--- src/rtl/pbus_sequencer_if.sv ---
// Shared peripheral bus bundle: requester handshakes on one side, W5300/SL811
// bus pins on the other. The sequencer takes the master modport.
interface pbus_sequencer_if;
    logic       req0;
    logic       req1;
    logic       tgt0;
    logic       tgt1;
    logic       rnw0;
    logic       rnw1;
    logic [9:0] addr0;
    logic [9:0] addr1;
    logic [7:0] wdata0;
    logic [7:0] wdata1;
    logic       ack0;
    logic       ack1;
    logic [7:0] rdata;
    logic       busy;
    logic       w5300_cs_n;
    logic       sl811_cs_n;
    logic [9:0] baddr;
    logic       brd_n;
    logic       bwr_n;
    logic [7:0] bd_out;
    logic       bd_oe;
    logic [7:0] bd_in;

    modport master (
        input  req0, req1, tgt0, tgt1, rnw0, rnw1, addr0, addr1, wdata0, wdata1, bd_in,
        output ack0, ack1, rdata, busy, w5300_cs_n, sl811_cs_n, baddr, brd_n, bwr_n,
               bd_out, bd_oe
    );

    modport slave (
        output req0, req1, tgt0, tgt1, rnw0, rnw1, addr0, addr1, wdata0, wdata1, bd_in,
        input  ack0, ack1, rdata, busy, w5300_cs_n, sl811_cs_n, baddr, brd_n, bwr_n,
               bd_out, bd_oe
    );
endinterface

--- src/rtl/pbus_sequencer.sv ---
// pbus_sequencer: round-robin arbiter plus setup/strobe/hold timing engine for
// the bus shared by the W5300 and the SL811. Bus pins are decoded from the
// state and the fields latched at grant, so they cannot glitch between phases.
module pbus_sequencer #(
    parameter int SETUP_CYC    = 1,
    parameter int W_STROBE_CYC = 4,
    parameter int S_STROBE_CYC = 6,
    parameter int HOLD_CYC     = 1
) (
    input  logic             fclk,
    input  logic             rst,
    pbus_sequencer_if.master bus
);
    typedef enum logic [2:0] {
        S_IDLE   = 3'd0,
        S_SETUP  = 3'd1,
        S_STROBE = 3'd2,
        S_HOLD   = 3'd3,
        S_DONE   = 3'd4
    } state_t;

    // Counter load values are "cycles - 1": a phase ends when the counter is 0.
    localparam logic [7:0] SETUP_LD = 8'(SETUP_CYC - 1);
    localparam logic [7:0] W_STB_LD = 8'(W_STROBE_CYC - 1);
    localparam logic [7:0] S_STB_LD = 8'(S_STROBE_CYC - 1);
    localparam logic [7:0] HOLD_LD  = 8'(HOLD_CYC - 1);

    state_t     state_reg, state_next;
    logic [7:0] cnt_reg, cnt_next;
    logic       last_reg;
    logic       owner_reg;
    logic       tgt_reg;
    logic       rnw_reg;
    logic [9:0] addr_reg;
    logic [7:0] wdata_reg;
    logic [7:0] rdata_reg;

    logic       gnt_any;
    logic       gnt_sel;
    logic       gnt_tgt;

    // State register, grant-time field latch and end-of-strobe read capture.
    always_ff @(posedge fclk) begin
        if (rst) begin
            state_reg <= S_IDLE;
            cnt_reg   <= 8'd0;
            last_reg  <= 1'b1;
            owner_reg <= 1'b0;
            tgt_reg   <= 1'b0;
            rnw_reg   <= 1'b0;
            addr_reg  <= 10'd0;
            wdata_reg <= 8'd0;
            rdata_reg <= 8'd0;
        end else begin
            state_reg <= state_next;
            cnt_reg   <= cnt_next;
            if (state_reg == S_IDLE && gnt_any) begin
                owner_reg <= gnt_sel;
                last_reg  <= gnt_sel;
                tgt_reg   <= gnt_sel ? bus.tgt1   : bus.tgt0;
                rnw_reg   <= gnt_sel ? bus.rnw1   : bus.rnw0;
                addr_reg  <= gnt_sel ? bus.addr1  : bus.addr0;
                wdata_reg <= gnt_sel ? bus.wdata1 : bus.wdata0;
            end
            if (state_reg == S_STROBE && cnt_reg == 8'd0 && rnw_reg) begin
                rdata_reg <= bus.bd_in;
            end
        end
    end

    // Arbitration and next-state/counter selection; counter reloads on every phase entry.
    always_comb begin
        gnt_any    = bus.req0 | bus.req1;
        // On a tie the requester that did not own the previous access wins.
        gnt_sel    = (bus.req0 && bus.req1) ? ~last_reg : bus.req1;
        gnt_tgt    = gnt_sel ? bus.tgt1 : bus.tgt0;
        state_next = state_reg;
        cnt_next   = (cnt_reg != 8'd0) ? cnt_reg - 8'd1 : 8'd0;
        case (state_reg)
            S_IDLE: begin
                cnt_next = 8'd0;
                if (gnt_any) begin
                    if (SETUP_CYC > 0) begin
                        state_next = S_SETUP;
                        cnt_next   = SETUP_LD;
                    end else begin
                        state_next = S_STROBE;
                        cnt_next   = gnt_tgt ? S_STB_LD : W_STB_LD;
                    end
                end
            end
            S_SETUP: begin
                if (cnt_reg == 8'd0) begin
                    state_next = S_STROBE;
                    cnt_next   = tgt_reg ? S_STB_LD : W_STB_LD;
                end
            end
            S_STROBE: begin
                if (cnt_reg == 8'd0) begin
                    if (HOLD_CYC > 0) begin
                        state_next = S_HOLD;
                        cnt_next   = HOLD_LD;
                    end else begin
                        state_next = S_DONE;
                        cnt_next   = 8'd0;
                    end
                end
            end
            S_HOLD: begin
                if (cnt_reg == 8'd0) begin
                    state_next = S_DONE;
                    cnt_next   = 8'd0;
                end
            end
            S_DONE: begin
                // Always pass through IDLE so every access gets a fresh arbitration.
                state_next = S_IDLE;
                cnt_next   = 8'd0;
            end
            default: begin
                state_next = S_IDLE;
                cnt_next   = 8'd0;
            end
        endcase
    end

    // Bus pin and handshake decode from the current phase and latched fields.
    always_comb begin
        bus.w5300_cs_n = 1'b1;
        bus.sl811_cs_n = 1'b1;
        bus.brd_n      = 1'b1;
        bus.bwr_n      = 1'b1;
        bus.bd_oe      = 1'b0;
        bus.ack0       = 1'b0;
        bus.ack1       = 1'b0;
        bus.baddr      = addr_reg;
        bus.bd_out     = wdata_reg;
        bus.rdata      = rdata_reg;
        bus.busy       = (state_reg != S_IDLE);
        case (state_reg)
            S_SETUP, S_STROBE, S_HOLD: begin
                bus.w5300_cs_n = tgt_reg;
                bus.sl811_cs_n = ~tgt_reg;
                bus.bd_oe      = ~rnw_reg;
                if (state_reg == S_STROBE) begin
                    bus.brd_n = ~rnw_reg;
                    bus.bwr_n = rnw_reg;
                end
            end
            S_DONE: begin
                bus.ack0 = ~owner_reg;
                bus.ack1 = owner_reg;
            end
            default: begin
            end
        endcase
    end
endmodule

--- src/flat_wrapper.sv ---
// flat-port wrapper written by rule: the top's interface ports become plain ports
module pbus_sequencer_flat 
#(
    parameter int SETUP_CYC    = 1,
    parameter int W_STROBE_CYC = 4,
    parameter int S_STROBE_CYC = 6,
    parameter int HOLD_CYC     = 1
)
  (fclk, rst, bus_req0, bus_req1, bus_tgt0, bus_tgt1, bus_rnw0, bus_rnw1, bus_addr0, bus_addr1, bus_wdata0, bus_wdata1, bus_bd_in, bus_ack0, bus_ack1, bus_rdata, bus_busy, bus_w5300_cs_n, bus_sl811_cs_n, bus_baddr, bus_brd_n, bus_bwr_n, bus_bd_out, bus_bd_oe);
  pbus_sequencer_if bus_i ();
  input  logic fclk;
  input  logic rst;
  input wire logic [$bits(bus_i.req0)-1:0] bus_req0;
  input wire logic [$bits(bus_i.req1)-1:0] bus_req1;
  input wire logic [$bits(bus_i.tgt0)-1:0] bus_tgt0;
  input wire logic [$bits(bus_i.tgt1)-1:0] bus_tgt1;
  input wire logic [$bits(bus_i.rnw0)-1:0] bus_rnw0;
  input wire logic [$bits(bus_i.rnw1)-1:0] bus_rnw1;
  input wire logic [$bits(bus_i.addr0)-1:0] bus_addr0;
  input wire logic [$bits(bus_i.addr1)-1:0] bus_addr1;
  input wire logic [$bits(bus_i.wdata0)-1:0] bus_wdata0;
  input wire logic [$bits(bus_i.wdata1)-1:0] bus_wdata1;
  input wire logic [$bits(bus_i.bd_in)-1:0] bus_bd_in;
  output wire logic [$bits(bus_i.ack0)-1:0] bus_ack0;
  output wire logic [$bits(bus_i.ack1)-1:0] bus_ack1;
  output wire logic [$bits(bus_i.rdata)-1:0] bus_rdata;
  output wire logic [$bits(bus_i.busy)-1:0] bus_busy;
  output wire logic [$bits(bus_i.w5300_cs_n)-1:0] bus_w5300_cs_n;
  output wire logic [$bits(bus_i.sl811_cs_n)-1:0] bus_sl811_cs_n;
  output wire logic [$bits(bus_i.baddr)-1:0] bus_baddr;
  output wire logic [$bits(bus_i.brd_n)-1:0] bus_brd_n;
  output wire logic [$bits(bus_i.bwr_n)-1:0] bus_bwr_n;
  output wire logic [$bits(bus_i.bd_out)-1:0] bus_bd_out;
  output wire logic [$bits(bus_i.bd_oe)-1:0] bus_bd_oe;
  assign bus_i.req0 = bus_req0;
  assign bus_i.req1 = bus_req1;
  assign bus_i.tgt0 = bus_tgt0;
  assign bus_i.tgt1 = bus_tgt1;
  assign bus_i.rnw0 = bus_rnw0;
  assign bus_i.rnw1 = bus_rnw1;
  assign bus_i.addr0 = bus_addr0;
  assign bus_i.addr1 = bus_addr1;
  assign bus_i.wdata0 = bus_wdata0;
  assign bus_i.wdata1 = bus_wdata1;
  assign bus_i.bd_in = bus_bd_in;
  assign bus_ack0 = bus_i.ack0;
  assign bus_ack1 = bus_i.ack1;
  assign bus_rdata = bus_i.rdata;
  assign bus_busy = bus_i.busy;
  assign bus_w5300_cs_n = bus_i.w5300_cs_n;
  assign bus_sl811_cs_n = bus_i.sl811_cs_n;
  assign bus_baddr = bus_i.baddr;
  assign bus_brd_n = bus_i.brd_n;
  assign bus_bwr_n = bus_i.bwr_n;
  assign bus_bd_out = bus_i.bd_out;
  assign bus_bd_oe = bus_i.bd_oe;
  pbus_sequencer #(.SETUP_CYC(SETUP_CYC), .W_STROBE_CYC(W_STROBE_CYC), .S_STROBE_CYC(S_STROBE_CYC), .HOLD_CYC(HOLD_CYC)) u_core (.fclk(fclk), .rst(rst), .bus(bus_i));
endmodule
--- config.mk ---
export PLATFORM = asap7
export DESIGN_NAME = pbus_sequencer_flat
export DESIGN_NICKNAME = d
export VERILOG_FILES = /design/src/rtl/pbus_sequencer_if.sv /design/src/rtl/pbus_sequencer.sv /design/src/flat_wrapper.sv
export SDC_FILE = /design/constraint.sdc
export NUM_CORES = 1
export LEC_CHECK = 0
export ABC_AREA = 1
export BUFFER_PORTS_ARGS = -buffer_cell BUFx4_ASAP7_75t_R
export CAP_MARGIN = 30
export CORE_ASPECT_RATIO = 0.8
export CORE_MARGIN = 1.5
export CORE_UTILIZATION = 35
export CORNER = TC
export CTS_BUF_LIST = BUFx16f_ASAP7_75t_R
export DETAILED_ROUTE_END_ITERATION = 12
export PLACE_DENSITY_LB_ADDON = 0.12
export SLEW_MARGIN = 25
export SYNTH_ARGS = -nofsm -noshare
export SYNTH_HDL_FRONTEND = slang
export SYNTH_SLANG_ARGS = --single-unit
--- constraint.sdc ---
# times in ps, capacitances in fF
create_clock -name fclk -period 260 [get_ports fclk]
set_input_delay 39 -clock fclk [delete_from_list [all_inputs] [get_ports fclk]]
set_output_delay 39 -clock fclk [all_outputs]
set_load 1 [all_outputs]
# After elaboration in Yosys (flattened, before gate mapping)

Cells that the tools add are included.

$add $sub $neg: 1
Equality and inequality tests: 8
Muxes and demuxes: 24
Bitwise gates (word level): 5
Reductions and logical operators: 11

Operator list:

| operator                                                           | number |
|---|---|
| 8-bit two-way mux                                                  | 4 |
| 8-bit one-hot mux with 2 select lines                              | 1 |
| 3-bit two-way mux                                                  | 5 |
| 1-bit two-way mux                                                  | 12 |
| 3-bit one-hot mux with 4 select lines                              | 1 |
| 10-bit two-way mux                                                 | 1 |
| 8-bit logical NOT                                                  | 1 |
| 8-bit nonzero test                                                 | 1 |
| 8-bit by 1-bit subtractor with 8-bit output, second input constant | 1 |
| 3-bit by 2-bit == test with 1-bit output, second input constant    | 2 |
| 2-bit by 1-bit != test with 1-bit output, second input constant    | 3 |
| 1-bit logical AND                                                  | 4 |
| 1-bit NOT                                                          | 4 |
| 4-bit AND reduction                                                | 1 |
| 3-bit by 1-bit == test with 1-bit output, second input constant    | 1 |
| 3-bit == test, second input constant                               | 1 |
| 3-bit logical NOT                                                  | 1 |
| 3-bit nonzero test                                                 | 1 |
| 3-bit OR reduction                                                 | 1 |
| 2-bit != test, second input constant                               | 1 |
| 2-bit OR reduction                                                 | 1 |
| 1-bit bitwise OR                                                   | 1 |

Register bits after elaboration: 41
Output and inout port bits: 34
Word-level logic and storage cells: 58

# Logic depth before layout (Yosys ltp)

Gate-level depths: netlist (run 1).

Word-level depth: 4
Mapped depth: 7
Depth with buffers taken out: 6

# Worst setup path after synthesis (run 1)

Ideal clock, no wire load.

Kind: register to register
From: register u_core.cnt_reg[0]
To: register u_core.cnt_reg[0]
Library setup time: 20.1 ps
Arrival: 202.7 ps
Data required time: 239.9 ps
Slack: 37.2 ps
Stages on the path, launching flop included: 6
Period minus slack after synthesis: 222.8 ps
Cell sequence: DFFHQNx1 > NAND2x1 > NOR2x2 > NAND2x2 > BUFx4f > OA211x2

Word-level cells in the longest chain between the ends: 4
Elaborated cells between the ends (all ways): 7

RTL lines:

| what                                                                              | line                                                              | RTL |
|---|---|---|
| start: declaration                                                                | pbus_sequencer.sv:29                                              | `logic [7:0] cnt_reg, cnt_next;` |
| start signal: assignment                                                          | pbus_sequencer.sv:56                                              | `cnt_reg <= cnt_next;` |
| 8-bit by 1-bit subtractor with 8-bit output or 8-bit nonzero test (tied branches) | pbus_sequencer.sv:78                                              | `cnt_next = (cnt_reg != 8'd0) ? cnt_reg - 8'd1 : 8'd0;` |
| 8-bit two-way mux                                                                 | pbus_sequencer.sv:78                                              |  |
| 8-bit two-way mux, on equally long branches                                       | pbus_sequencer.sv:99, pbus_sequencer.sv:110, pbus_sequencer.sv:93 |  |
| 8-bit one-hot mux with 2 select lines (*)                                         | pbus_sequencer.sv:79                                              | `case (state_reg)` |

Every way passes the cells marked *; elsewhere a longest branch is shown, timed or not.
A chain may end at the register's enable or synchronous reset.

# Worst setup path in the final report (run 1)

From: register u_core.state_reg[2]
To: output bus_bd_oe

Word-level cells in the longest chain between the ends: 3
Elaborated cells between the ends (all ways): 5

RTL lines:

| what                                                                                                 | line                  | RTL |
|---|---|---|
| start: declaration                                                                                   | pbus_sequencer.sv:28  | `state_t state_reg, state_next;` |
| start signal: assignment                                                                             | pbus_sequencer.sv:55  | `state_reg <= state_next;` |
| 3-bit by 1-bit == test with 1-bit output or 3-bit by 2-bit == test with 1-bit output (tied branches) | pbus_sequencer.sv:140 | `case (state_reg)` |
| 3-bit OR reduction (*)                                                                               | pbus_sequencer.sv:140 |  |
| 1-bit two-way mux (*)                                                                                | pbus_sequencer.sv:140 |  |
| end: declaration                                                                                     | flat_wrapper.sv:34    | `output wire logic [$bits(bus_i.bd_oe)-1:0] bus_bd_oe;` |

Marks and branches as above.

==> results.md, run 1 <==
Floorplan:
- The area enclosed by the die boundary is 169.0 µm².
- The die is 14.16 µm wide.
- The count of standard-cell rows is 32.
- The die outline height is 11.93 µm.
- The initial core utilization is 36.30%.
- The core region area is 96.11 µm².
- The total I/O pin count is 86.

Clock tree:
- Clock-pin slew was measured on the worst setup and hold paths at 12 ps.
- Hold repair after CTS inserted 0 buffers.
- Clock tree synthesis selected as its root buffer the cell BUFx16f_ASAP7_75t_R.
- The later pin in the worst-skew pair is clocked with a latency of 41 ps.
- The maximum level of the CTS H-tree is 2.
- The tree built by TritonCTS fans out to 41 sinks.
- Counting along the longest clock path gives a buffer depth of 2.
- The number of buffers inserted during clock tree synthesis is 5.
- The CTS tree is done.

Synthesis:
- The number of instances in the synthesized netlist is 286.
- Sequential elements use 34.27% of the synthesized area.
- The top cell type by area accounts for 34.27% of the synthesized area.
- The cell area after technology mapping is 34.89 µm².
- In this run, synthesis produced a sequential element count of 41.
- The netlist uses 23 different library cells.
- For this run, the number of Yosys warnings is 1.
- Each instance of the synthesized netlist takes up on average 0.1220 µm².
- Yosys attributes the largest share of cell area to DFFHQNx1_ASAP7_75t_R, NAND2x1_ASAP7_75t_R, NOR2x2_ASAP7_75t_R, AO21x2_ASAP7_75t_R, AND3x1_ASAP7_75t_R.
- The synthesized design spends more area on one cell type than any other, namely DFFHQNx1_ASAP7_75t_R.
- In the synthesized netlist the async set-or-reset flop fraction comes to 0%.
- The most used flip-flop cell after synthesis is DFFHQNx1_ASAP7_75t_R.
- The total nets after synthesis is 338.

Worst setup path:
- The type of element launching the critical path is a register.
- The top fanout value on the critical path is 5.
- The path depth of the worst reg2reg path is 6.
- The stage delay of the slowest cell on the critical path is 70 ps.
- The cell at the slowest stage of the critical path is DFFHQNx2_ASAP7_75t_R.
- For the worst setup path, the data required time is 221 ps.
- The data arrival time of the worst path is roughly 210 ps.
- The worst register-to-register path ends at u_core.bus.rdata[3].
- The worst register-to-register path has a setup slack of 19 ps.
- The setup path with the least slack is of type reg2out.
- Traced cell by cell, the critical path runs through INVx2 -> AOI21x1 -> AND2x2 -> BUFx4.
- The startpoint of the lowest-slack register-to-register path is u_core.cnt_reg[2].
- The endpoint type of the worst setup path is an output pin.

Detailed routing:
- After detailed routing, the average wire length per cell comes to between 1.5 and 2 µm.
- The routed length on M3 is 300 µm.
- The top metal layer carrying routed signals is M5.
- The routed design has between 700 and 800 µm of wire.
- After detailed routing, the number of vias per cell comes to between 5 and 6.
- The first-pass detailed-route iteration total is 2.
- The number of nets with antenna violations after routing is 0.
- The violation count after the first detailed-route iteration is 45.
- The total routed wire length on the M2 layer is roughly 290 µm.
- Detailed routing inserted a total of roughly 2,500 vias.
- The M4 wire length is roughly 80 µm.
- For this run, design rule violations remaining after detail routing come to 0.

Global route:
- Across every metal layer, demand over resource in global routing totals 5.466%.
- The pin count of the biggest net entering global routing is 32.
- The via count of the first global-routing pass was 2,612.
- The global route total overflow is 0.
- The wire length of the first global-routing pass is 1.178 mm.

Pwr:
- In this run the power density over the cells is about 26,000 nW/µm².
- Across the VDD grid, the largest voltage drop is 9841 µV.
- For this design the static power due to leakage is 44.26 nW.
- The power after layout is 1.224 mW.

Cells and area:
- The number of antenna cells inserted is 0.
- The layout overhead on the synthesized area is 35.73%.
- The final layout contains 428 nets.
- The register with the most flip-flops in the layout has 10 of them.
- The most frequent standard cell in the layout excluding fill and tap cells is BUFx4_ASAP7_75t_R.
- The post-route netlist has 45.36% of its cells at a drive strength greater than 1.
- The library cells used most frequently in the layout, excluding fill and tap cells, are BUFx4_ASAP7_75t_R, NAND2x1_ASAP7_75t_R, INVx1_ASAP7_75t_R, DFFHQNx1_ASAP7_75t_R, NOR2x2_ASAP7_75t_R.

Worst hold path:
- The type of the worst min-delay path is in2reg.
- The startpoint of the lowest-slack hold path is bus_bd_in[4].
- The terminating pin of the worst hold path is u_core.bus.rdata[4].
- The cell depth of the worst hold path is 3.

STA:
- The time the worst path needs with I/O delays and setup is around 250 ps.
- In this run the tightest slew margin relative to its limit is about 70%.
- Setup repair after global routing left no endpoint under its margin.
- The setup TNS is 0 ps.
- The actual slew at the worst max-slew pin is 99.28 ps.
- The maximum clock frequency is 4040 MHz.
- The setup violation total in the final timing report is 0.
- The hold violation total from the final report was 0.
- Across the routed clock network, the largest skew measured is 2.124 ps.
- The share of the clock period used by the worst path after layout is 95.20%.
- The final number of max-transition violations is 0.

Placed design:
- Buffers placed on the I/O ports in this run total 85.
- The half-perimeter wire length after placement is around 580 µm.
- The congestion estimate from routability-driven global placement came to 0.5085.

Run:
- The max-capacitance violation count is 0.

Run status:
- The run finished with clean final reports.
synth_stat cells (3+ instances only):
library cell	number
AND2x2_ASAP7_75t_R	5
AND3x1_ASAP7_75t_R	23
AO21x2_ASAP7_75t_R	20
AOI21x1_ASAP7_75t_R	17
BUFx2_ASAP7_75t_R	8
BUFx6f_ASAP7_75t_R	4
DFFHQNx1_ASAP7_75t_R	41
INVx1_ASAP7_75t_R	38
NAND2x1_ASAP7_75t_R	61
NOR2x1_ASAP7_75t_R	11
NOR2x2_ASAP7_75t_R	24
OA211x2_ASAP7_75t_R	3
OAI21x1_ASAP7_75t_R	11
OR3x1_ASAP7_75t_R	4
cells by family (layout without fill, tap and decap cells):
| logic type | Yosys count | after routing | synth area share (%) |
|---|---|---|---|
| XOR/XNOR | 1 | 1 | 0.4597 |
| flip-flops | 41 | 41 | 34.27 |
| buffers and inverters | 56 | 147 | 9.611 |
| AO/OA/AOI/OAI | 55 | 55 | 17.30 |
| AND/OR/NAND/NOR | 133 | 133 | 38.36 |
worst max-delay path by stage:
stage	depth (start not counted)	start	to
floorplan	5	u_core.cnt_reg[0]	u_core.cnt_reg[0]
global placement	5	u_core.state_reg[0]	u_core.bus.rdata[1]
detailed placement	5	u_core.state_reg[0]	u_core.bus.rdata[3]
CTS	3	u_core.state_reg[2]	bus_brd_n
global route	4	u_core.state_reg[2]	bus_bd_oe
finish	4	u_core.state_reg[2]	bus_bd_oe
timing repair:
item                       CTS  global route
pin swaps                    0             0
resized for setup            3             1
setup buffers                3             1
setup endpoints to repair    2             2
gates cloned                 0             0
where the power goes:
group | internal (mW) | switching [mW]
clock network | 0.163 | 0.0825
registers | 0.294 | 0.0438
logic | 0.290 | 0.351
layer usage:
metal  track usage (%)  up-vias
M2               11.49     1243
M4               3.293       57
M6                   0        0
M3               9.677      117
M5               2.556        0
M7                   0        -
M1                   -     1070
final cells by class:
class | count | area, µm²
well taps | 64 | 1.866
inverters | 40 | 1.779
multi-input cells | 189 | 19.60
fillers | 531 | 48.76
repair buffers | 99 | 10.02
clock buffers | 6 | 1.925
clock inverters | 2 | 0.1750
flip-flops and latches | 41 | 12.00
metrics by stage:
step	std cells	hold slack (ps)	worst slack, ps	instance area (µm²)	util (%)
floorplan	286	48.47	37.17	34.89	-
global placement	429	63.00	25.18	44.85	46.66
detailed placement	429	63.62	21.26	44.85	46.66
CTS	440	28.69	2.521	47.25	49.17
global route	441	30.13	5.542	47.36	49.27
finish	441	29.86	12.47	47.36	49.27
critical path, delay by kind of cell (launching register included):
family | cells | cell delay [ps]
and+or+nand+nor | 1 | 29
AOI/OAI and AO/OA | 1 | 22
buffers and inverters | 2 | 46
DFF | 1 | 70
No activity file was read; power rests on OpenSTA's default activity.
==> inputs of run 2 (changes only) <==
--- a/config.mk
+++ b/config.mk
@@ -8,8 +8,8 @@
 export ABC_AREA = 1
 export BUFFER_PORTS_ARGS = -buffer_cell BUFx4_ASAP7_75t_R
 export CAP_MARGIN = 30
-export CORE_ASPECT_RATIO = 0.8
-export CORE_MARGIN = 1.5
+export CORE_ASPECT_RATIO = 0.6
+export CORE_MARGIN = 1
 export CORE_UTILIZATION = 35
 export CORNER = TC
 export CTS_BUF_LIST = BUFx16f_ASAP7_75t_R
==> run 2 against run 1 <==
  * Fmax down 3.1%
  * Sequential power grew 1%
  * Clock-buffer cell count shrank 1
  * Via count is 1.7% higher
  * Sequential share of layout area up 0.44 points
  * Global-route usage grew 0.75 points
  * First-iteration DRC count down 56%
  * Flip-flop and latch count did not move
  * Combinational power shrank 1%
  * Die area down 14%
  * Worst setup slack worse by 7.8 ps
  * Largest cell class unchanged
==> results.md, run 2 (synthesis gave the netlist of run 1 again) <==
Placed design:
- The cell count after placement is 421 (was 429).
- The count of port buffers added during placement is 85 (unchanged).
- The routability-driven placement congestion ratio is 0.5398 (was 0.5085).
- The placed cell area is 44.56 µm² (was 44.85 µm²).
- The half-perimeter wire length after placement was 569.3 µm (was 577.4 µm).

Detailed routing:
- The via count is 2,530 (was 2,487).
- The aggregate routed wire length is 711 µm (was 730 µm).
- The per-cell via count in the routed design is 5.884 (was 5.639).
- The first-pass detailed-route iteration total is 2 (unchanged).
- The DRC violations left is 0 (unchanged).
- The average wire length per cell after detail routing is 1.653 µm (was 1.655 µm).
- The violation count after the first detailed-route iteration came to 20 (was 45).
- The number of nets with antenna violations after routing came to 0 (unchanged).

Global route:
- The aggregate global-route resource usage is 6.215% (was 5.466%).
- The wire length of the first global-routing pass is 1.163 mm (was 1.178 mm).
- The via count of the first global-routing pass is 2,504 (was 2,612).
- The global route total overflow came to 0 (unchanged).
- The pin count of the biggest net entering global routing is 22 (was 32).

Worst setup path:
- The data arrival time of the worst path is 216 ps (was 209 ps).
- The required time at the worst-slack endpoint was 221 ps (about the same).
- The type of element launching the critical path is a register (unchanged).
- Critical-path cell list: AOI21x1 -> AND2x2 -> BUFx4 (was INVx2 -> AOI21x1 -> AND2x2 -> BUFx4).
- The cell at the slowest stage of the critical path is DFFHQNx2_ASAP7_75t_R (unchanged).
- The stage delay of the slowest cell on the critical path is 80 ps (was 70 ps).
- The top fanout value on the critical path is 7 (was 5).
- The endpoint type of the worst setup path is an output pin (unchanged).
- The class of the most critical setup path was reg2out (unchanged).

Cells and area:
- The proportion of layout cells with a drive suffix above 1 is 44.39% (was 45.36%).
- The non-filler instance count after layout came to 430 (was 441).
- The most frequent standard cell in the layout excluding fill and tap cells is BUFx4_ASAP7_75t_R (unchanged).
- The final instance area is 46.55 µm² (was 47.36 µm²).
- Most used cells in the layout excluding fill and tap cells: BUFx4_ASAP7_75t_R, NAND2x1_ASAP7_75t_R, INVx1_ASAP7_75t_R (was BUFx4_ASAP7_75t_R, NAND2x1_ASAP7_75t_R, INVx1_ASAP7_75t_R, DFFHQNx1_ASAP7_75t_R, NOR2x2_ASAP7_75t_R).
- The layout overhead on the synthesized area was 33.43% (was 35.73%).
- The number of nets in the layout is 426 (was 428).
- The number of antenna cells inserted is 0 (unchanged).
- The number of flip-flops under the largest register name was 10 (unchanged).

Clock tree:
- The post-cts hold buffer count is 0 (unchanged).
- The root buffer cell is BUFx16f_ASAP7_75t_R (unchanged).
- The buffer depth of the longest clock path was 2 (unchanged).
- The CTS clock-pin slew for the worst setup and hold paths is 11 ps (was 12 ps).
- The clock sink total is 41 (unchanged).
- The insertion delay to the later sink of the worst-skew pair is 40 ps (was 41 ps).
- The maximum level of the CTS H-tree is 2 (unchanged).
- The CTS tree was done (unchanged).
- The number of buffers inserted during clock tree synthesis is 5 (unchanged).

STA:
- The remaining max-slew budget at the tightest pin is 73.66% (was 68.98%).
- The setup violation total in the final timing report is 0 (unchanged).
- The time the worst path needs with I/O delays and setup was 255.3 ps (was 247.5 ps).
- The setup TNS was 0 ps (unchanged).
- The worst clock skew on the final layout is 2.020 ps (was 2.124 ps).
- RSZ-0062 raised after global routing: true (was false).
- The share of the clock period used by the worst path after layout is 98.20% (was 95.20%).
- The final number of max-transition violations was 0 (unchanged).
- The actual slew at the worst max-slew pin is 84.30 ps (was 99.28 ps).
- The maximum clock frequency is 3916 MHz (was 4040 MHz).
- The hold violation total from the final report is 0 (unchanged).

Pwr:
- The combinational power share is 53.6% (was 52.4%).
- The power density of the placed cells was 25,430 nW/µm² (was 25,850 nW/µm²).
- The internal cell power is 0.7112 mW (was 0.7468 mW).
- The power share of the clock group came to 17.6% (was 20.0%).
- The worst vdd rail ir drop is 7055 µV (was 9841 µV).
- The power after layout is 1.184 mW (was 1.224 mW).
- The switching share of power is 39.93% (was 38.99%).
- The switching component of the power is 0.4728 mW (was 0.4773 mW).
- The leakage power summed over all cells is 43.55 nW (was 44.26 nW).
- The register share of total power was 28.9% (was 27.6%).

Floorplan:
- The horizontal extent of the die is 14.89 µm (was 14.16 µm).
- The area enclosed by the die boundary is 144.9 µm² (was 169.0 µm²).
- The initial core utilization was 35.91% (was 36.30%).
- The count of standard-cell rows is 28 (was 32).
- The core region area is 97.16 µm² (was 96.11 µm²).
- The die outline height is 9.733 µm (was 11.93 µm).
- The total I/O pin count is 86 (unchanged).

Worst hold path:
- The type of the worst min-delay path is in2reg (unchanged).

Run:
- The max-capacitance violation count came to 0 (unchanged).

Run status:
- Outcome: finished, final reports clean (unchanged).
run 2: final timing paths:
path	from	endpoint	slack, ps	cells past startpoint
worst max-delay path	u_core.state_reg[1]	bus_bd_oe	5	3
worst min-delay path	bus_bd_in[4]	u_core.bus.rdata[4]	31	3
worst max register to register	u_core.state_reg[2]	u_core.bus.rdata[7]	24	7
worst min register to register	u_core.bus.rdata[6]	u_core.bus.rdata[6]	63	3
run 2: metrics by stage:
step	worst slack [ps]	hold WS, ps	util, %
4_1_cts	-0.9612	29.47	47.66
2_1_floorplan	37.17	48.47	-
6_report	4.669	30.60	47.91
5_1_grt	-1.064	30.67	47.91
3_3_place_gp	28.15	62.93	45.86
3_5_place_dp	24.28	63.62	45.86
run 2: critical path: cells and delay by family (launching register included):
family | cells | cell delay (ps)
AOI/OAI and AO/OA | 1 | 40
buffers and inverters | 1 | 24
DFF | 1 | 80
and+or+nand+nor | 1 | 31
run 2: area by class of cell:
cell class	instances	area (µm²)
Fill cell	528	50.61
Multi-Input combinational cell	189	19.58
Inverter	40	1.793
Sequential cell	41	12.00
Clock inverter	2	0.1021
Timing Repair Buffer	97	9.842
Tap cell	56	1.633
Clock buffer	5	1.604
run 2: power groups by stage:
stage               Combinational, mW  Sequential (mW)  Clock [mW]
finish                          0.634            0.342       0.208
global route                    0.663            0.346       0.217
CTS                             0.639            0.342       0.211
detailed placement              0.637            0.346           0
global placement                0.639            0.346           0
floorplan                       0.508            0.334           0
run 2: timing repair:
item | in CTS | in global routing
endpoints found under the setup margin | 4 | 1
resized for setup | 3 | 1
pin swaps | 0 | 1
setup buffers | 0 | 2
run 2: routing by layer:
| layer | global-route usage, % | part of all wire, % | routed length [µm] |
|---|---|---|---|
| M4 | 3.851 | 11 | 76 |
| M3 | 9.696 | 39 | 274 |
| M7 | 0 | 0 | 0 |
| M2 | 14.77 | 46 | 324 |
| M6 | 0 | 0 | 0 |
| M5 | 2.487 | 4.9 | 35 |
==> inputs of run 3 (changes only) <==
--- a/config.mk
+++ b/config.mk
@@ -10,7 +10,7 @@
 export CAP_MARGIN = 30
 export CORE_ASPECT_RATIO = 0.6
 export CORE_MARGIN = 1
-export CORE_UTILIZATION = 35
+export CORE_UTILIZATION = 50
 export CORNER = TC
 export CTS_BUF_LIST = BUFx16f_ASAP7_75t_R
 export DETAILED_ROUTE_END_ITERATION = 12
==> constraint.sdc (replaced) <==
# times in ps, capacitances in fF
create_clock -name fclk -period 260 [get_ports fclk]
set_input_delay 13 -clock fclk [delete_from_list [all_inputs] [get_ports fclk]]
set_output_delay 13 -clock fclk [all_outputs]
set_load 1 [all_outputs]
==> run 3 against run 2 <==
  * Die area is 25% lower
  * Total power up 2.8%
  * Cell area is 0.19% lower
  * Critical path type unchanged
  * Largest cell class unchanged
==> results.md, run 3 (synthesis gave the netlist of run 1 again) <==
Pwr:
- The power after layout was 1.218 mW (was 1.184 mW).
- The leakage power summed over all cells is 43.56 nW (was 43.55 nW).
- The power density of the placed cells is 26,200 nW/µm² (was 25,430 nW/µm²).
- The worst vdd rail ir drop came to 14,420 µV (was 7055 µV).

Detailed routing:
- The DRC violations left is 0 (unchanged).
- The aggregate routed wire length is 680 µm (was 711 µm).
- The per-cell via count in the routed design is 6.064 (was 5.884).
- The M4 wire length is 94 µm (was 76 µm).
- The routed length on M3 was 265 µm (was 274 µm).
- The first-pass detailed-route iteration total is 2 (unchanged).
- The total routed wire length on the M2 layer was 284 µm (was 324 µm).
- The number of nets with antenna violations after routing is 0 (unchanged).
- The average wire length per cell after detail routing came to 1.619 µm (was 1.653 µm).
- The via count is 2,547 (was 2,530).
- The violation count after the first detailed-route iteration was 37 (was 20).

Worst setup path:
- The path depth of the worst reg2reg path is 6 (was 7).
- The endpoint type of the worst setup path was an output pin (unchanged).
- The startpoint of the lowest-slack register-to-register path is u_core.state_reg[0] (was u_core.state_reg[2]).
- The required time at the worst-slack endpoint is 247 ps (was 221 ps).
- The top fanout value on the critical path came to 9 (was 7).
- The worst reg2reg path endpoint is u_core.cnt_reg[1] (was u_core.bus.rdata[7]).
- The type of element launching the critical path is a register (unchanged).
- The reg2reg setup slack came to 20 ps (was 24 ps).
- The data arrival time of the worst path came to 241 ps (was 216 ps).
- The class of the most critical setup path is reg2out (unchanged).

Global route:
- The aggregate global-route resource usage came to 8.086% (was 6.215%).
- The global route total overflow is 0 (unchanged).
- The pin count of the biggest net entering global routing came to 22 (unchanged).
- The wire length of the first global-routing pass is 1.129 mm (was 1.163 mm).
- The via count of the first global-routing pass is 2,558 (was 2,504).

Clock tree:
- The insertion delay to the later sink of the worst-skew pair is 40 ps (about the same).
- The maximum level of the CTS H-tree came to 2 (unchanged).
- The clock sink total is 41 (unchanged).
- The buffer depth of the longest clock path came to 2 (unchanged).
- The CTS tree is done (unchanged).
- The root buffer cell was BUFx16f_ASAP7_75t_R (unchanged).
- The number of buffers inserted during clock tree synthesis is 5 (unchanged).
- The CTS clock-pin slew for the worst setup and hold paths came to 11 ps (about the same).

Worst hold path:
- The type of the worst min-delay path is in2reg (unchanged).
- The terminating pin of the worst hold path is u_core.bus.rdata[1] (was u_core.bus.rdata[4]).
- The cell depth of the worst hold path is 3 (unchanged).
- The startpoint of the lowest-slack hold path was bus_bd_in[1] (was bus_bd_in[4]).

STA:
- The final number of max-transition violations is 0 (unchanged).
- The worst clock skew on the final layout is 1.876 ps (was 2.020 ps).
- The maximum clock frequency is 3943 MHz (was 3916 MHz).
- RSZ-0062 raised after global routing: false (was true).
- The share of the clock period used by the worst path after layout is 97.53% (was 98.20%).
- The worst setup margin is 6.415 ps (was 4.669 ps).
- The setup TNS is 0 ps (unchanged).
- The remaining max-slew budget at the tightest pin is 74.36% (was 73.66%).
- The actual slew at the worst max-slew pin was 82.03 ps (was 84.30 ps).
- The hold violation total from the final report is 0 (unchanged).
- The time the worst path needs with I/O delays and setup is 253.6 ps (was 255.3 ps).
- The setup violation total in the final timing report is 0 (unchanged).

Floorplan:
- The count of standard-cell rows is 23 (was 28).
- The area enclosed by the die boundary is 108.3 µm² (was 144.9 µm²).
- The die outline height is 8.470 µm (was 9.733 µm).
- The initial core utilization is 52.28% (was 35.91%).
- The total I/O pin count was 86 (unchanged).
- The core region area was 66.73 µm² (was 97.16 µm²).
- The horizontal extent of the die came to 12.78 µm (was 14.89 µm).

Cells and area:
- The number of nets in the layout is 425 (was 426).
- The number of flip-flops under the largest register name came to 10 (unchanged).
- The most frequent standard cell in the layout excluding fill and tap cells is BUFx4_ASAP7_75t_R (unchanged).
- The layout overhead on the synthesized area is 33.18% (was 33.43%).
- The number of filler cells placed in the layout came to 369 (was 528).
- The number of antenna cells inserted is 0 (unchanged).
- The proportion of layout cells with a drive suffix above 1 is 44.12% (was 44.39%).
- Most used cells in the layout excluding fill and tap cells: BUFx4_ASAP7_75t_R, NAND2x1_ASAP7_75t_R, DFFHQNx1_ASAP7_75t_R (was BUFx4_ASAP7_75t_R, NAND2x1_ASAP7_75t_R, INVx1_ASAP7_75t_R).

Run status:
- Outcome: finished, final reports clean (unchanged).

Placed design:
- The count of port buffers added during placement is 85 (unchanged).
- The pre-CTS worst setup slack is 19.95 ps (was 24.28 ps).
- The half-perimeter wire length after placement came to 544.7 µm (was 569.3 µm).
- The routability-driven placement congestion ratio is 0.5140 (was 0.5398).

Run:
- The max-capacitance violation count is 0 (unchanged).
run 3: cell types whose count changed in the layout (fill, tap and decap cells not counted):
cell | before | now
DFFHQNx1_ASAP7_75t_R | 38 | 40
INVx2_ASAP7_75t_R | 2 | 4
INVx3_ASAP7_75t_R | 1 | 0
BUFx3_ASAP7_75t_R | 10 | 9
DFFHQNx2_ASAP7_75t_R | 3 | 1
BUFx16f_ASAP7_75t_R | 5 | 6
INVx1_ASAP7_75t_R | 39 | 38
run 3: worst max-delay path by stage:
stage | from | endpoint | slack (ps) | depth (start not counted)
3_5_place_dp | u_core.state_reg[0] | u_core.cnt_reg[1] | 20 | 6
2_1_floorplan | u_core.cnt_reg[0] | u_core.cnt_reg[0] | 37 | 5
3_3_place_gp | u_core.state_reg[0] | u_core.cnt_reg[1] | 24 | 6
4_1_cts | u_core.state_reg[2] | bus_brd_n | 5 | 4
6_report | u_core.state_reg[0] | bus_brd_n | 6 | 4
5_1_grt | u_core.state_reg[0] | bus_brd_n | 0.4 | 4
run 3: final cells by class:
class / instances / area, µm² / share of cell area, %
Multi-Input combinational cell: 189 / 19.58 / 42.14
Sequential cell: 41 / 11.97 / 25.76
Timing Repair Buffer: 96 / 9.754 / 20.99
Clock buffer: 6 / 1.925 / 4.142
Inverter: 40 / 1.779 / 3.828
Tap cell: 46 / 1.341 / 2.887
Clock inverter: 2 / 0.1166 / 0.2510
run 3: power by group:
part / internal (mW) / total, mW / switching [mW]
Sequential: 0.293 / 0.338 / 0.0449
Clock: 0.161 / 0.238 / 0.0774
Combinational: 0.285 / 0.641 / 0.356
Total: 0.739 / 1.22 / 0.479
run 3: routing by layer:
layer	track usage (%)	share of wire [%]	up-vias
M1	-	-	1064
M2	19.08	42	1279
M3	13.46	39	159
M4	4.679	14	45
M5	2.550	5.3	0
M6	0	0	0
M7	0	0	-
run 3: metrics by stage:
step	hold slack, ps	cells	cell area (µm²)	utilization [%]
2_1_floorplan	22.47	286	34.89	-
3_3_place_gp	48.05	411	44.32	66.42
3_5_place_dp	48.33	411	44.32	66.42
4_1_cts	4.341	420	46.45	69.61
5_1_grt	4.847	420	46.47	69.63
6_report	4.575	420	46.47	69.63
run 3: critical path, stage by stage (launching register included):
cell and delay (ps):
DFFHQNx1_ASAP7_75t_R 74, NAND2x2_ASAP7_75t_R 18, OR3x1_ASAP7_75t_R 39, BUFx3_ASAP7_75t_R 34
BUFx4_ASAP7_75t_R 32
run 3: what timing repair did:
| action | 4_1_cts | 5_1_grt |
|---|---|---|
| hold buffers | 0 | 0 |
| setup buffers | 1 | 0 |
| setup endpoints to repair | 1 | 1 |
| pin swaps | 0 | 0 |
| resized for setup | 0 | 1 |
